### src/rtl/loader_pkg.sv
// Shared types and constants for the program loader and its word assembler.
package loader_pkg;

  localparam int BYTES_PER_WORD = 4;
  localparam int IDX_W          = $clog2(BYTES_PER_WORD);
  localparam int DEFAULT_DEPTH  = 21;

  typedef enum logic [2:0] {
    IDLE  = 3'd0,
    CLEAR = 3'd1,
    RECV  = 3'd2,
    WRITE = 3'd3,
    DONE  = 3'd4
  } state_t;

endpackage

### src/rtl/word_assembler.sv
// Collects bytes little-endian into a 32-bit word; flags the byte that completes it.
module word_assembler
  import loader_pkg::*;
(
  input  logic        clk,
  input  logic        rst,
  input  logic        clear,
  input  logic        accept,
  input  logic [7:0]  byte_in,
  output logic [31:0] word,
  output logic        complete
);

  logic [IDX_W-1:0] idx_q;
  logic [31:0]      word_q;

  // word already contains the byte being accepted this cycle
  always_comb begin
    word = word_q;
    if (accept) begin
      word[{idx_q, 3'b000} +: 8] = byte_in;
    end
  end

  assign complete = accept && (idx_q == IDX_W'(BYTES_PER_WORD - 1));

  always_ff @(posedge clk or posedge rst) begin
    if (rst) begin
      idx_q  <= '0;
      word_q <= '0;
    end else if (clear) begin
      idx_q  <= '0;
      word_q <= '0;
    end else if (accept) begin
      idx_q  <= idx_q + IDX_W'(1);
      word_q <= word;
    end
  end

endmodule

### src/rtl/program_loader.sv
// Streams bytes into instruction memory: clear pulse, then one write per assembled word.
// Handshake: a byte transfers on a rising edge where byte_valid && byte_ready.
module program_loader
  import loader_pkg::*;
#(
  parameter int DEPTH = DEFAULT_DEPTH,
  parameter int CNT_W = 5
) (
  input  logic             clk,
  input  logic             reset,
  input  logic             start,
  input  logic [CNT_W-1:0] word_count,
  input  logic [7:0]       byte_in,
  input  logic             byte_valid,
  output logic             byte_ready,
  output logic             instruction_reset,
  output logic             write_signal,
  output logic [31:0]      write_address,
  output logic [31:0]      instruction_write,
  output logic             busy,
  output logic             done,
  output logic             error,
  output state_t           dbg_state
);

  localparam logic [CNT_W-1:0] DEPTH_C = CNT_W'(DEPTH);

  state_t           state_q, state_n;
  logic [CNT_W-1:0] count_q, addr_q, addr_inc, wa_q;
  logic [31:0]      iw_q;
  logic             error_q;
  logic             asm_clear, asm_accept, asm_complete;
  logic [31:0]      asm_word;

  assign asm_clear  = (state_q == CLEAR);
  assign asm_accept = (state_q == RECV) && byte_valid;
  assign addr_inc   = addr_q + CNT_W'(1);

  word_assembler u_asm (
    .clk      (clk),
    .rst      (reset),
    .clear    (asm_clear),
    .accept   (asm_accept),
    .byte_in  (byte_in),
    .word     (asm_word),
    .complete (asm_complete)
  );

  always_comb begin
    state_n = state_q;
    case (state_q)
      IDLE: begin
        if (start) begin
          if (word_count == '0)          state_n = DONE;
          else if (word_count <= DEPTH_C) state_n = CLEAR;
        end
      end
      CLEAR:   state_n = RECV;
      RECV:    if (asm_complete) state_n = WRITE;
      WRITE:   state_n = (addr_inc == count_q) ? DONE : RECV;
      DONE:    state_n = IDLE;
      default: state_n = IDLE;
    endcase
  end

  always_ff @(posedge clk or posedge reset) begin
    if (reset) begin
      state_q <= IDLE;
      count_q <= '0;
      addr_q  <= '0;
      wa_q    <= '0;
      iw_q    <= '0;
      error_q <= 1'b0;
    end else begin
      state_q <= state_n;
      if (state_q == IDLE && start && word_count != '0) begin
        if (word_count > DEPTH_C) begin
          error_q <= 1'b1;
        end else begin
          error_q <= 1'b0;
          count_q <= word_count;
        end
      end
      if (state_q == CLEAR) addr_q <= '0;
      if (state_q == WRITE) addr_q <= addr_inc;
      // capture the write port contents as the final byte lands; they hold through DONE
      if (asm_complete) begin
        wa_q <= addr_q;
        iw_q <= asm_word;
      end
    end
  end

  assign byte_ready        = (state_q == RECV);
  assign instruction_reset = (state_q == CLEAR);
  assign write_signal      = (state_q == WRITE);
  assign busy              = (state_q == CLEAR) || (state_q == RECV) || (state_q == WRITE);
  assign done              = (state_q == DONE);
  assign error             = error_q;
  assign write_address     = 32'(wa_q);
  assign instruction_write = iw_q;
  assign dbg_state         = state_q;

endmodule

### config.mk
export PLATFORM = ihp-sg13g2
export DESIGN_NAME = program_loader
export DESIGN_NICKNAME = d
export VERILOG_FILES = /design/src/rtl/loader_pkg.sv /design/src/rtl/word_assembler.sv /design/src/rtl/program_loader.sv
export SDC_FILE = /design/constraint.sdc
export NUM_CORES = 1
export LEC_CHECK = 0
export BUFFER_PORTS_ARGS = -buffer_cell sg13g2_buf_2
export CORE_AREA = 18 18 125 128
export DETAILED_ROUTE_END_ITERATION = 10
export DIE_AREA = 0 0 143 146
export GPL_TIMING_DRIVEN = 0
export PLACE_DENSITY = 0.85
export RECOVER_POWER = 25
export SETUP_SLACK_MARGIN = 0.4
export SLEW_MARGIN = 20
export SYNTH_ARGS = -nofsm -noshare
export SYNTH_HDL_FRONTEND = slang
export SYNTH_SLANG_ARGS = --single-unit
### constraint.sdc
create_clock -name clk -period 3.9 [get_ports clk]
set_input_delay 0.195 -clock clk [delete_from_list [all_inputs] [get_ports clk]]
set_output_delay 0.195 -clock clk [all_outputs]
set_load 0.05 [all_outputs]
# Word level (Yosys, flattened, before mapping)
# Cells that the tools add are included.
op_classes:
  bitwise_logic: 1
  shift: 2
  mux: 15
  magnitude_cmp: 2
  n_addsub: 3
  n_eq_ne: 9
  reduce_logical: 13
op_table:
  columns: ["op", "count"]
  rows:
  - ["2-to-1 mux 32 bit", 3]
  - ["bitwise mux 32 bit", 1]
  - ["variable shift 8 x 7 -> 32 bit (first input constant)", 1]
  - ["variable part select 8 x 7 -> 32 bit", 1]
  - ["2-to-1 mux 3 bit", 5]
  - ["one-hot mux 3 bit (4 select lines)", 1]
  - ["2-to-1 mux 5 bit", 2]
  - ["negation 5 -> 7 bit", 1]
  - ["equality test 3 x 2 -> 1 bit (second input constant)", 2]
  - ["adder 5 x 1 -> 5 bit (second input constant)", 1]
  - ["equality test 5 bit", 1]
  - ["greater-than comparator 5 bit (second input constant)", 1]
  - ["<= comparator 5 bit (second input constant)", 1]
  - ["zero test 5 bit", 1]
  - ["nonzero test 5 bit", 1]
  - ["logical AND 1 bit", 4]
  - ["2-to-1 mux 2 bit", 2]
  - ["nonzero test 2 bit", 2]
  - ["equality test 3 x 1 -> 1 bit (second input constant)", 1]
  - ["equality test 3 bit (second input constant)", 1]
  - ["zero test 3 bit", 1]
  - ["!= test 3 bit (second input constant)", 1]
  - ["AND reduction 3 bit", 1]
  - ["adder 2 x 1 -> 2 bit (second input constant)", 1]
  - ["other kinds (7)", 8]
totals:
  reg_bits: 85
  out_inout_bits: 73
  wordCells: 53
  inputBits: 17

# Longest topological paths before layout
# Gate-level depths: netlist of run 1.
depth:
  ltp_word: 6
  ltp_mapped: 7
  mapped_depth_nobuf: 5

# Cells and area by module
# From an unflattened synthesis of run 1, not the netlist that was laid out.
unflattened:
  cells_unflattened: 340
  hier_area_um2: 7215.8
modules_own_cells:
  columns: ["module", "seq_area_each_um2", "cells_each", "area_per_inst_um2", "n_inst"]
  rows:
  - ["program_loader", 2498.4, 204, 4242.0, 1]
  - ["word_assembler", 1665.6, 136, 2973.8, 1]

# Worst setup path after synthesis of run 1
# No wires, ideal clock.
synth_timing:
  kind: "register to register"
  from: "register state_q[1], in the netlist dbg_state[1]"
  to: "register u_asm.word_q[0]"
  setup_time_ns: 0.127
  path_stages_with_launch: 8
  n_path_buf: 2
  t_required_ns: 3.773
  arrival_ns: 1.316
  period_less_slack_ns: 1.444
  setup_slack_ns: 2.456
  path_cell_list: "dfrbpq_1 -> inv_2 -> nor3_2 -> and4_1 -> buf_2 -> buf_8 -> nand2_1 -> o21ai_1"
synth_via:
  elab_chain_cells: 5
  elab_cells_between_ends: 7
  cone_classes: "eq/ne: 2; mux: 3; reduce/logical: 2"
synth_lines:
  columns: ["element", "line", "text"]
  rows:
  - ["start: declaration", "program_loader.sv:28", "state_t state_q, state_n;"]
  - ["start signal: assignment", "program_loader.sv:75", "state_q <= state_n;"]
  - ["equality test 3 x 2 -> 1 bit (*)", null, null]
  - ["named net byte_ready", "program_loader.sv:15", "output logic byte_ready,"]
  - ["logical AND 1 bit (*)", "program_loader.sv:36", "assign asm_accept = (state_q == RECV) && byte_valid;"]
  - ["2-to-1 mux 32 bit", "word_assembler.sv:20", "if (accept) begin"]
  - ["2-to-1 mux 32 bit", "word_assembler.sv:34", "end else if (accept) begin"]
  - ["2-to-1 mux 32 bit", "word_assembler.sv:31", "end else if (clear) begin"]
  - ["end signal: assignment", "word_assembler.sv:36", "word_q <= word;"]
  - ["end: declaration", "word_assembler.sv:15", "logic [31:0] word_q;"]
# Mark *: on every way through the listed nets, which the timed path passes. The rest lies on a longest branch. The select of a mux whose other input is x is not followed.
# A chain may end at the register's enable or synchronous reset.

# Worst setup path after layout of run 1
layout_timing:
  from: "register state_q[1], in the netlist dbg_state[1]"
  to: "register iw_q[9], in the netlist instruction_write[9]"
layout_via:
  elab_chain_cells: 3
  elab_cells_between_ends: 4
  cone_classes: "eq/ne: 1; mux: 1; reduce/logical: 2"
layout_lines:
  columns: ["element", "line", "text"]
  rows:
  - ["equality test 3 x 2 -> 1 bit (*)", "program_loader.sv:36", null]
  - ["logical AND 1 bit (*)", "program_loader.sv:36", null]
  - ["2-to-1 mux 32 bit or logical AND 1 bit (tied branches)", "word_assembler.sv:20, word_assembler.sv:25", null]
  - ["end signal: assignment", "program_loader.sv:89", "iw_q <= asm_word;"]
  - ["end: declaration", "program_loader.sv:30", "logic [31:0] iw_q;"]
# Every way passes the cells marked *; elsewhere a longest branch is shown, timed or not.

==> results.md, run 1 <==
- Final RePlAce weighted congestion: 0.5464
- Clock latency on the worst-skew pair: 340 ps
- Worst-Margin Slew: 313.4 ps
- RR Endpoint: instruction_write[9]
- CTS tree: done
- Worst Hold Launch: word_count[0]
- RR Startpoint: dbg_state[1]
- Register share of total power: 0.512
- Antenna Violating Nets Remaining: 0
- Top FF cell, synth: dfrbpq_1
- Pre-Repair DR Iteration Count: 4
- Rows: 28
- CP peak stage delay: 270 ps
- Tap cells: 0
- Area leader, netlist: dfrbpq_1
- Synthesis-to-finish area growth: 21.03%
- Crit. End Element: flop
- Period Utilization, post-route: 0.4518
- Mean Syn Cell Area: 19.32 µm²
- Failing checks: max-fanout violations
- DRC Markers: 0
- Die Width: 143 µm
- Hold path cells: 3
- Slew Viols, Final: 0
- CP Data Arrival Time: 1980 ps
- Crit path cell chain: inv_2 > nor4_2 > and2_1 > buf_8 > buf_1 > buf_8 > buf_1 > mux2_1
- CTS Hold Bufs: 0
- Gate Count Post-Synth: 330
- Antenna violations before repair: 0
- Hold_ws: 23.47 ps
- Final min period: 1762 ps
- Synth area leaders: dfrbpq_1 59%, mux2_1 9.4%, nand2_1 6.9%, o21ai_1 4.8%, buf_1 3.4%
- WL per Instance: 24.86 µm
- Max-fanout violation count: 1
- Final #Nets: 479
- Fraction of layout cells with a size suffix above 1: 0.2160
- All-Layer GR Usage: 0.08158
- R2R depth: 8
- Clk sinks: 77
- Hold Path Class: primary input to flop
- Number of global-route vias before repair: 2697
- Antenna diode count: 0
- Synth top area share: 0.5917
- Sequential fraction of the synthesis area: 0.5917
- P_sw: 991.8 µW
- GRT overflow: 0
- Gate power share: 0.333
- Clock skew: 5.290 ps
- CP Class: flop to flop
- Critical path fanouts, max: 8
- PD cells: 426.6 mW/mm²
- Worst EP required: 4120 ps
- Starting density of the core: 0.5653
- Worst-path clk slew: 30 ps
- Post-CTS repair timing setup buffer count: 0
- Crit start category: flop
- Unrepaired setup endpoints after global routing: no
- Worst VDD drop: 3.274 mV
- Total number of yosys warnings: 1
- CTS buffer count: 17
- Hold worst-path end: count_q[0]
- Setup TNS: 0 ps
- Synth cell types: 33
- Post-DP HPWL: 8.975 mm
- Switching Fraction: 0.3013
- Setup violations, final: 0
- Root Buffer: buf_4
- H-Tree Depth: 4
- Core ar.: 0.01128 mm²
- IO buf count: 62
- Int Pwr: 2.300 mW
- Post-Syn Area: 0.006376 mm²
- Synthesized flop and latch total: 77
- Clock power frac: 0.155
- Status: finished with violations
- Vias: 2562
- IO Pins: 90
- Vias per cell: 5.533
- FMAX: 567.5 MHz
- Post-CTS sizing: 0
- Die area: 0.02088 mm²
- Die Span Y: 146 µm
- First-pass GRT wire length: 18.43 mm
- Clock Path Buffers: 2
- Largest net degree at the start of global routing: 17
- Crit path max-delay cell type: dfrbpq_1
- Drt initial violations: 160
- R2R setup slack: 2140 ps
- Leakage: 274.2 nW
- Rel. slew slack: 0.8750
- Final hold vios: 0
- MaxCap Viol Count: 0
- Routed WL: 11.51 mm
flip-flops by register name, indices dropped and copies added (netlist names):
| signal | count |
|---|---|
| u_asm.word_q | 24 |
| u_asm.idx_q | 2 |
| dbg_state | 3 |
| addr_q | 5 |
| wa_q | 5 |
| count_q | 5 |
| instruction_write | 32 |
| error | 1 |
synthesized netlist by cell type (5+ instances only):
cell / n
buf_1: 30
and2_1: 5
mux2_1: 33
o21ai_1: 34
dfrbpq_1: 77
nor2b_1: 6
buf_8: 9
nand2_1: 61
nor3_1: 5
nor2_1: 10
a22oi_1: 5
inv_1: 18
power groups by stage:
| stage | Clock (mW) | Combinational, mW | Sequential, mW |
|---|---|---|---|
| floorplan | 0 | 0.540 | 1.96 |
| CTS | 0.521 | 1.10 | 1.69 |
| finish | 0.509 | 1.10 | 1.69 |
| global placement | 0 | 1.05 | 1.69 |
| detailed placement | 0 | 1.10 | 1.70 |
| global route | 0.552 | 1.18 | 1.72 |
layout by cell type, fill, tap and decap left out:
cell type  instances
inv_2              1
a21oi_1            4
o21ai_1           34
nor2_1            10
nand3b_1           1
nand3_1            1
or3_1              1
a21o_1             3
buf_2             66
nand2_1           61
mux2_1            33
dfrbpq_1          77
xor2_1             2
buf_1             55
or2_1              2
and4_2             1
tielo             27
nor3_1             5
nor3_2             2
a221oi_1           1
xnor2_1            2
and4_1             2
nor4_2             1
buf_8             25
mux2_2             2
a22oi_1            5
inv_1             21
and2_1             5
nand2b_1           3
buf_4              2
nor4_1             1
nand4_1            1
nor2b_1            6
cells by family (layout without fill, tap and decap cells):
group,Yosys count,in the layout,synth area share
AO/OA/AOI/OAI,47,47,0.07083
XOR/XNOR,4,4,0.009107
buffers and inverters,63,170,0.09192
flip-flops,77,77,0.5917
multiplexers,35,35,0.1002
other,1,27,0.001138
AND/OR/NAND/NOR,103,103,0.1352
cell type report:
cell class | count | area [µm²]
Clock inverter | 3 | 16.33
Fill cell | 546 | 3562
Sequential cell | 77 | 3772
Timing Repair Buffer | 87 | 743.9
Clock buffer | 17 | 391.9
Tie cell | 27 | 196.0
Inverter | 19 | 105.2
Multi-Input combinational cell | 189 | 2010
Buffer | 44 | 480.8
layer usage:
layer / track usage / wire, µm / up-vias
Metal5: 0 / 2 / -
Metal4: 0.001732 / 438 / 2
Metal3: 0.1240 / 4923 / 64
Metal2: 0.2087 / 6144 / 1129
Metal1: - / - / 1367
critical path, delay by kind of cell (launching register included):
kind          cells  cell delay, ps
mux               1             220
simple gates      2             340
flops             1             270
buf+inv           5             810
metrics by stage:
| stage | cells | setup slack, ps | power, mW | cell area [µm²] | utilization |
|---|---|---|---|---|---|
| 5_1_grt | 463 | 2017 | 3.454 | 7717 | 0.6842 |
| 2_1_floorplan | 356 | 2159 | 2.497 | 6565 | - |
| 4_1_cts | 463 | 2117 | 3.313 | 7717 | 0.6842 |
| 3_5_place_dp | 443 | 2144 | 2.795 | 7308 | 0.6480 |
| 6_report | 463 | 2138 | 3.292 | 7717 | 0.6842 |
| 3_3_place_gp | 418 | 1709 | 2.742 | 7127 | 0.6319 |
worst max-delay path by stage:
stage                             from                   end  cells past startpoint  slack, ps
after floorplan                  reset             addr_q[0]                      1       2160
after global placement           reset               wa_q[1]                      2       1710
after detailed placement  dbg_state[1]  instruction_write[7]                      8       2140
after CTS                 dbg_state[1]  instruction_write[9]                      8       2120
after global routing      dbg_state[1]  instruction_write[4]                      8       2020
final                     dbg_state[1]  instruction_write[9]                      8       2140
Power figures use the tool's default switching activity.
==> run 2, diff against run 1 <==
--- a/config.mk
+++ b/config.mk
@@ -6,11 +6,11 @@
 export NUM_CORES = 1
 export LEC_CHECK = 0
 export BUFFER_PORTS_ARGS = -buffer_cell sg13g2_buf_2
-export CORE_AREA = 18 18 125 128
+export CORE_AREA = 18 18 135 138
 export DETAILED_ROUTE_END_ITERATION = 10
-export DIE_AREA = 0 0 143 146
+export DIE_AREA = 0 0 153 156
 export GPL_TIMING_DRIVEN = 0
-export PLACE_DENSITY = 0.85
+export PLACE_DENSITY = 0.76
 export RECOVER_POWER = 25
 export SETUP_SLACK_MARGIN = 0.4
 export SLEW_MARGIN = 20
==> constraint.sdc (replaced) <==
create_clock -name clk -period 1.6 [get_ports clk]
set_input_delay 0.08 -clock clk [delete_from_list [all_inputs] [get_ports clk]]
set_output_delay 0.08 -clock clk [all_outputs]
set_load 0.05 [all_outputs]
==> run 2 against run 1 <==
Final area increased by 8.8%; highest routed layer unchanged; worst setup slack got worse by 1700 ps; wire length increased by 11%; clock skew about the same; clock power increased to 2.7 times the previous value; sequential cell count unchanged; maximum frequency increased by 55%; utilization decreased by 7.0 points; the flow still finishes with violations (max-fanout violations); register-to-register slack got worse by 1700 ps; die area increased by 14%; non-clock buffer count increased by 25.
==> results.md, run 2 (synthesized netlist as in run 1, its figures left out) <==
- Register share of total power: 0.488 (-0.024)
- Clock power frac: 0.162 (+0.007)
- Crit-path most repeated cell: buf_8
- Worst-path clk slew: 40 ps (about the same)
- Worst EP required: 1820 ps (-2300 ps)
- Core ar.: 0.01367 mm² (+21%)
- Commonest non-fill, non-tap cell in the layout: dfrbpq_1
- CP peak stage delay: 200 ps (-70 ps)
- Vias per cell: 5.442 (-1.7%)
- Dpl ws: -54.17 ps (-2198 ps)
- Layout Cells excl Fill: 500 (+8.0%)
- Clock skew: 5.557 ps (+0.2665 ps)
- Crit path max-delay cell type: dfrbpq_2
- CTS buffer count: 17 (unchanged)
- Setup violations, final: 0 (unchanged)
- Largest register FFs: 32 (unchanged)
- Root Buffer: buf_4
- Max-fanout violation count: 1 (unchanged)
- Drt initial violations: 158 (-1.3%)
- Antenna violations before repair: 0 (unchanged)
- MaxCap Viol Count: 0 (unchanged)
- Finished Cell Area: 0.008399 mm² (+8.8%)
- Critical path fanouts, max: 8 (unchanged)
- P_sw: 2.530 mW (+160%)
- RR Endpoint: instruction_write[9]
- R2R setup slack: 460 ps (-1670 ps)
- Clock Path Buffers: 2 (unchanged)
- Starting density of the core: 0.4665 (-0.09883)
- Post-DP HPWL: 9.271 mm (+3.3%)
- Final hold vios: 0 (unchanged)
- Vias: 2721 (+6.2%)
- Clk sinks: 77 (unchanged)
- Placed cells: 442 (-0.23%)
- Crit-path leading delay family: buffers and inverters
- Die area: 0.02387 mm² (+14%)
- FF/Latch Area: 0.003779 mm² (+0.19%)
- Slew Viols, Final: 0 (unchanged)
- Final min period: 1136 ps (-626.3 ps)
- PD cells: 1003 mW/mm² (+140%)
- Synthesis-to-finish area growth: 31.73%
- FMAX: 880.4 MHz (+55%)
- Antenna Violating Nets Remaining: 0 (unchanged)
- Final #Nets: 504 (+5.2%)
- Final worst slack: 464.2 ps (-1674 ps)
- Final Core Density: 0.6145 (-0.06971)
- Die Span Y: 156 µm (+6.8%)
- Largest net degree at the start of global routing: 17 (unchanged)
- Hold_ws: 153.8 ps (+130.3 ps)
- DRC Markers: 0 (unchanged)
- Overall Power: 8.428 mW (+160%)
- Leakage: 401.0 nW (+46%)
- Unrepaired setup endpoints after global routing: yes
- Routed WL: 12.79 mm (+11%)
- Rows: 31 (+11%)
- Crit path cell chain: inv_4 > nor4_2 > and2_1 > buf_8 > buf_16 > buf_8 > buf_8 > mux2_1
- Worst VDD drop: 17.01 mV (+420%)
- Placed inst area: 0.007392 mm² (+1.1%)
- Rel. slew slack: 0.9004 (+0.02543)
- All-Layer GR Usage: 0.07494 (-0.006641)
- Worst-Margin Slew: 249.6 ps (-63.77 ps)
- Final RePlAce weighted congestion: 0.5308 (-2.9%)
- Number of global-route vias before repair: 2779 (+3.0%)
- Period Utilization, post-route: 0.7099 (+0.2581)
- Crit start category: flop
- Clock latency on the worst-skew pair: 330 ps (about the same)
- Commonest non-fill, non-tap cells in the layout: 73 x dfrbpq_1, 64 x buf_2, 63 x buf_1
- CP Data Arrival Time: 1350 ps (-630 ps)
- R2R depth: 8 (unchanged)
- CTS tree: done
- Worst path bufs/invs: 5 (unchanged)
- First-pass GRT wire length: 19.65 mm (+6.6%)
- Status: finished with violations
- Tap cells: 0 (unchanged)
- Filler cells: 660 (+21%)
- CP Class: flop to flop
- WL per Instance: 25.57 µm (+2.9%)
- Gate power share: 0.350 (+0.017)
- Int Pwr: 5.898 mW (+160%)
- Setup TNS: 0 ps (unchanged)
- Multi-input gate area: 0.002025 mm² (+0.72%)
- Failing checks: max-fanout violations
- Switching Fraction: 0.3002 (-0.001113)
- IO buf count: 62 (unchanged)
- Hold Path Class: primary input to async pin
- Antenna diode count: 0 (unchanged)
- Crit. End Element: flop
- RR Startpoint: dbg_state[1]
- Die Width: 153 µm (+7.0%)
- GRT overflow: 0 (unchanged)
- IO Pins: 90 (unchanged)
- Pre-Repair DR Iteration Count: 4 (unchanged)
- H-Tree Depth: 4 (unchanged)
- Fraction of layout cells with a size suffix above 1: 0.2460 (+0.03002)
-- run 2: changes by cell type in the layout (fill, tap and decap cells not counted), moves of 3 or more --
cell           delta
dlygate4sd3_1    +15
buf_1             +8
buf_4             +8
buf_8             +5
dfrbpq_1          -4
dfrbpq_2          +4
buf_16            +3
-- run 2: tightest hold or removal path: stages --
cell and delay, ps:
buf_2 60, inv_1 80, buf_1 140
-- run 2: cell type report --
cell class                      count  share of cell area
Tie cell                           27             0.02333
Inverter                           19             0.01318
Multi-Input combinational cell    189              0.2411
Clock buffer                       29             0.05703
Timing Repair Buffer              112              0.1469
Clock inverter                      3            0.001944
Buffer                             44             0.06654
Sequential cell                    77              0.4500
-- run 2: power groups by stage --
stage / logic, mW / registers [mW] / clock network, mW
2_1_floorplan: 1.38 / 4.77 / 0
3_3_place_gp: 2.64 / 4.12 / 0
3_5_place_dp: 2.74 / 4.15 / 0
4_1_cts: 2.87 / 4.12 / 1.39
5_1_grt: 3.15 / 4.19 / 1.48
6_report: 2.95 / 4.11 / 1.37
-- run 2: worst max-delay path by stage --
stage / from / cells past startpoint / endpoint / slack, ps
2_1_floorplan: dbg_state[1] / 7 / u_asm.word_q[22] / 330
3_3_place_gp: reset / 2 / instruction_write[19] / 310
3_5_place_dp: dbg_state[1] / 8 / instruction_write[9] / -50
4_1_cts: dbg_state[1] / 5 / count_q[3] / 380
5_1_grt: dbg_state[2] / 7 / u_asm.word_q[0] / 390
6_report: dbg_state[1] / 8 / instruction_write[9] / 460
-- run 2: routing by layer --
metal | up-vias | wire length (µm) | track usage
Metal2 | 1227 | 6999 | 0.2039
Metal4 | 3 | 356 | 0
Metal5 | - | 17 | 0
Metal1 | 1425 | - | -
Metal3 | 66 | 5413 | 0.1089
-- run 2: what timing repair did --
action,CTS,global route
endpoints found under the hold margin,40,0
hold buffers,15,0
setup buffers,3,8
pin swaps,3,9
endpoints found under the setup margin,52,53
gates resized for setup,21,15
==> run 3, diff against run 2 <==
==> constraint.sdc (replaced) <==
create_clock -name clk -period 0.9 [get_ports clk]
set_input_delay 0.045 -clock clk [delete_from_list [all_inputs] [get_ports clk]]
set_output_delay 0.045 -clock clk [all_outputs]
set_load 0.05 [all_outputs]
==> run 3 against run 2 <==
The flow finishes with violations (max-fanout violations, negative setup slack); clock skew fell by 0.60 ps; critical path depth did not move; wire length rose by 47%; non-clock buffer count rose by 82; via count rose by 29%; register-to-register slack got worse by 740 ps; cell count rose by 16%; hold slack got worse by 150 ps; sequential share of layout area fell by 9.9 points; combinational power rose to 3.0 times the previous value; final area rose by 31%; global-route usage rose by 2.3 points; largest cell class is now buffers.
==> results.md, run 3 (synthesized netlist as in run 1, its figures left out) <==
- Status: finished with violations
- Failing checks: max-fanout violations, negative setup slack
- CTS buffer count: 17 (unchanged)
- Largest register FFs: 32 (unchanged)
- WL per Instance: 32.33 µm (+26%)
- Largest net degree at the start of global routing: 17 (unchanged)
- Setup TNS: -16980 ps (-16980 ps)
- Final Core Density: 0.8026 (+0.1881)
- Commonest non-fill, non-tap cell in the layout: buf_1
- Hold path cells: 4
- RR Startpoint: u_asm.idx_q[0]
- Crit-path most repeated cell: buf_16
- IO buf count: 62 (unchanged)
- RR Endpoint: instruction_write[0]
- GRT overflow: 0 (unchanged)
- Crit. End Element: flop
- Worst-Margin Slew: 256.6 ps (+6.943 ps)
- Dpl ws: -826.3 ps (-772.2 ps)
- Slew Viols, Final: 0 (unchanged)
- Period Utilization, post-route: 1.304 (+0.5939)
- Die Width: 153 µm (unchanged)
- H-Tree Depth: 4 (unchanged)
- Crit path max-delay cell type: dfrbpq_2
- R2R depth: 8 (unchanged)
- R2R setup slack: -270 ps (-740 ps)
- Worst-path clk slew: 40 ps (about the same)
- Hold Path Class: primary input to flop
- Antenna diode count: 0 (unchanged)
- Critical path fanouts, max: 8 (unchanged)
- Overall Power: 19.08 mW (+130%)
- Post-DP HPWL: 9.269 mm (about the same)
- Vias: 3504 (+29%)
- Root Buffer: buf_4
- Crit start category: flop
- CTS Hold Bufs: 14 (-1)
- Synthesis-to-finish area growth: 72.06%
- Final #Nets: 586 (+16%)
- Unrepaired setup endpoints after global routing: yes
- DRC Markers: 0 (unchanged)
- Crit path cell chain: nand2_2 > nor4_2 > and2_1 > buf_8 > buf_16 > buf_16 > buf_16 > mux2_1
- Worst Hold Launch: byte_valid
- Rel. slew slack: 0.8977 (-0.002769)
- All-Layer GR Usage: 0.09777 (+0.02284)
- Final min period: 1173 ps (+37.57 ps)
- CP peak stage delay: 190 ps (about the same)
- Final worst slack: -273.4 ps (-737.6 ps)
- Clock latency on the worst-skew pair: 330 ps (about the same)
- Commonest non-fill, non-tap cells in the layout: 109 x buf_1, 86 x buf_8, 44 x dfrbpq_2
- Number of global-route vias before repair: 3398 (+22%)
- FMAX: 852.2 MHz (-3.2%)
- Antenna violations before repair: 0 (unchanged)
- Leakage: 330.5 nW (-18%)
- Die Span Y: 156 µm (unchanged)
- Crit-path leading delay family: simple AND/OR/NAND/NOR gates
- Antenna Violating Nets Remaining: 0 (unchanged)
- Tap cells: 0 (unchanged)
- Pre-Repair DR Iteration Count: 5 (+1)
- Drt initial violations: 308 (+95%)
- Clk sinks: 77 (unchanged)
- Setup violations, final: 82 (+82)
- IO Pins: 90 (unchanged)
- Max-fanout violation count: 1 (unchanged)
- Starting density of the core: 0.4665 (unchanged)
- Final RePlAce weighted congestion: 0.5344 (+0.68%)
- Hold_ws: 7.143 ps (-146.6 ps)
- Hold worst-path end: u_asm.idx_q[0]
- MaxCap Viol Count: 0 (unchanged)
- Fraction of layout cells with a size suffix above 1: 0.4210 (+0.1750)
- CP Class: flop to flop
- Die area: 0.02387 mm² (unchanged)
- Core ar.: 0.01367 mm² (unchanged)
- Rows: 31 (unchanged)
- CTS tree: done
- Vias per cell: 6.021 (+11%)
- Routed WL: 18.82 mm (+47%)
- Worst VDD drop: 54.91 mV (+220%)
- CP Data Arrival Time: 1390 ps (+40 ps)
- First-pass GRT wire length: 25.45 mm (+30%)
- Filler cells: 397 (-40%)
- Worst EP required: 1110 ps (-710 ps)
- Final hold vios: 0 (unchanged)
- Clock Path Buffers: 2 (unchanged)
- Clock skew: 4.955 ps (-0.6021 ps)
- Worst path bufs/invs: 4 (-1)
- PD cells: 1739 mW/mm² (+73%)
-- run 3: cell count changes in the layout (fill, tap and decap cells not counted), moves of 5 or more --
cell / delta
buf_4: -7
dfrbpq_1: -40
nand2_1: -28
buf_8: +56
buf_16: +24
buf_2: -36
dfrbpq_2: +40
buf_1: +46
nor2_2: +5
nand2_2: +28
nor2_1: -5
-- run 3: power breakdown --
part | internal [mW] | total, mW | switching [mW]
Sequential | 6.89 | 7.71 | 0.825
Clock | 1.50 | 2.51 | 1.01
Combinational | 4.90 | 8.85 | 3.95
Total | 13.3 | 19.1 | 5.79
-- run 3: how the worst max path moves through the flow --
stage                    from                     to  slack (ps)  cells after the start
5_1_grt          dbg_state[0]              addr_q[0]        -330                     10
3_3_place_gp     dbg_state[1]             count_q[2]        -190                      4
4_1_cts          dbg_state[1]  instruction_write[19]        -190                      8
6_report       u_asm.idx_q[0]   instruction_write[0]        -270                      8
3_5_place_dp     dbg_state[1]   instruction_write[0]        -830                      8
2_1_floorplan    dbg_state[1]        u_asm.word_q[0]        -360                      7
-- run 3: tightest hold or removal path, stage by stage --
cell     delay [ps]
buf_2           100
nand2_2          50
xnor2_1          70
nor2_1           40
-- run 3: through the flow --
step / instance area, µm² / std cells
finish: 10970 / 582
global route: 10970 / 582
CTS: 10450 / 554
detailed placement: 7671 / 443
global placement: 7490 / 418
floorplan: 6927 / 356
-- run 3: area by class of cell --
class	instances	area (µm²)	area share
sequential	77	3852	0.3511
tie	27	196.0	0.01786
inverter	19	134.3	0.01224
timing repair buffer	194	3320	0.3027
clock inverter	3	16.33	0.001489
clock buffer	29	479.0	0.04367
multi-input combinational	189	2201	0.2006
buffer	44	771.1	0.07029
-- run 3: repair_timing --
action | in CTS | in global routing
endpoints found under the hold margin | 40 | 1
pin swaps | 30 | 22
setup endpoints to repair | 147 | 131
setup buffers | 65 | 28
resized for setup | 226 | 46
-- run 3: layer usage --
layer / up-vias / routed length (µm) / global-route usage
Metal2: 1680 / 10120 / 0.2778
Metal3: 220 / 7140 / 0.1283
Metal5: - / 6 / 0
Metal1: 1600 / - / -
Metal4: 4 / 1549 / 0.007092
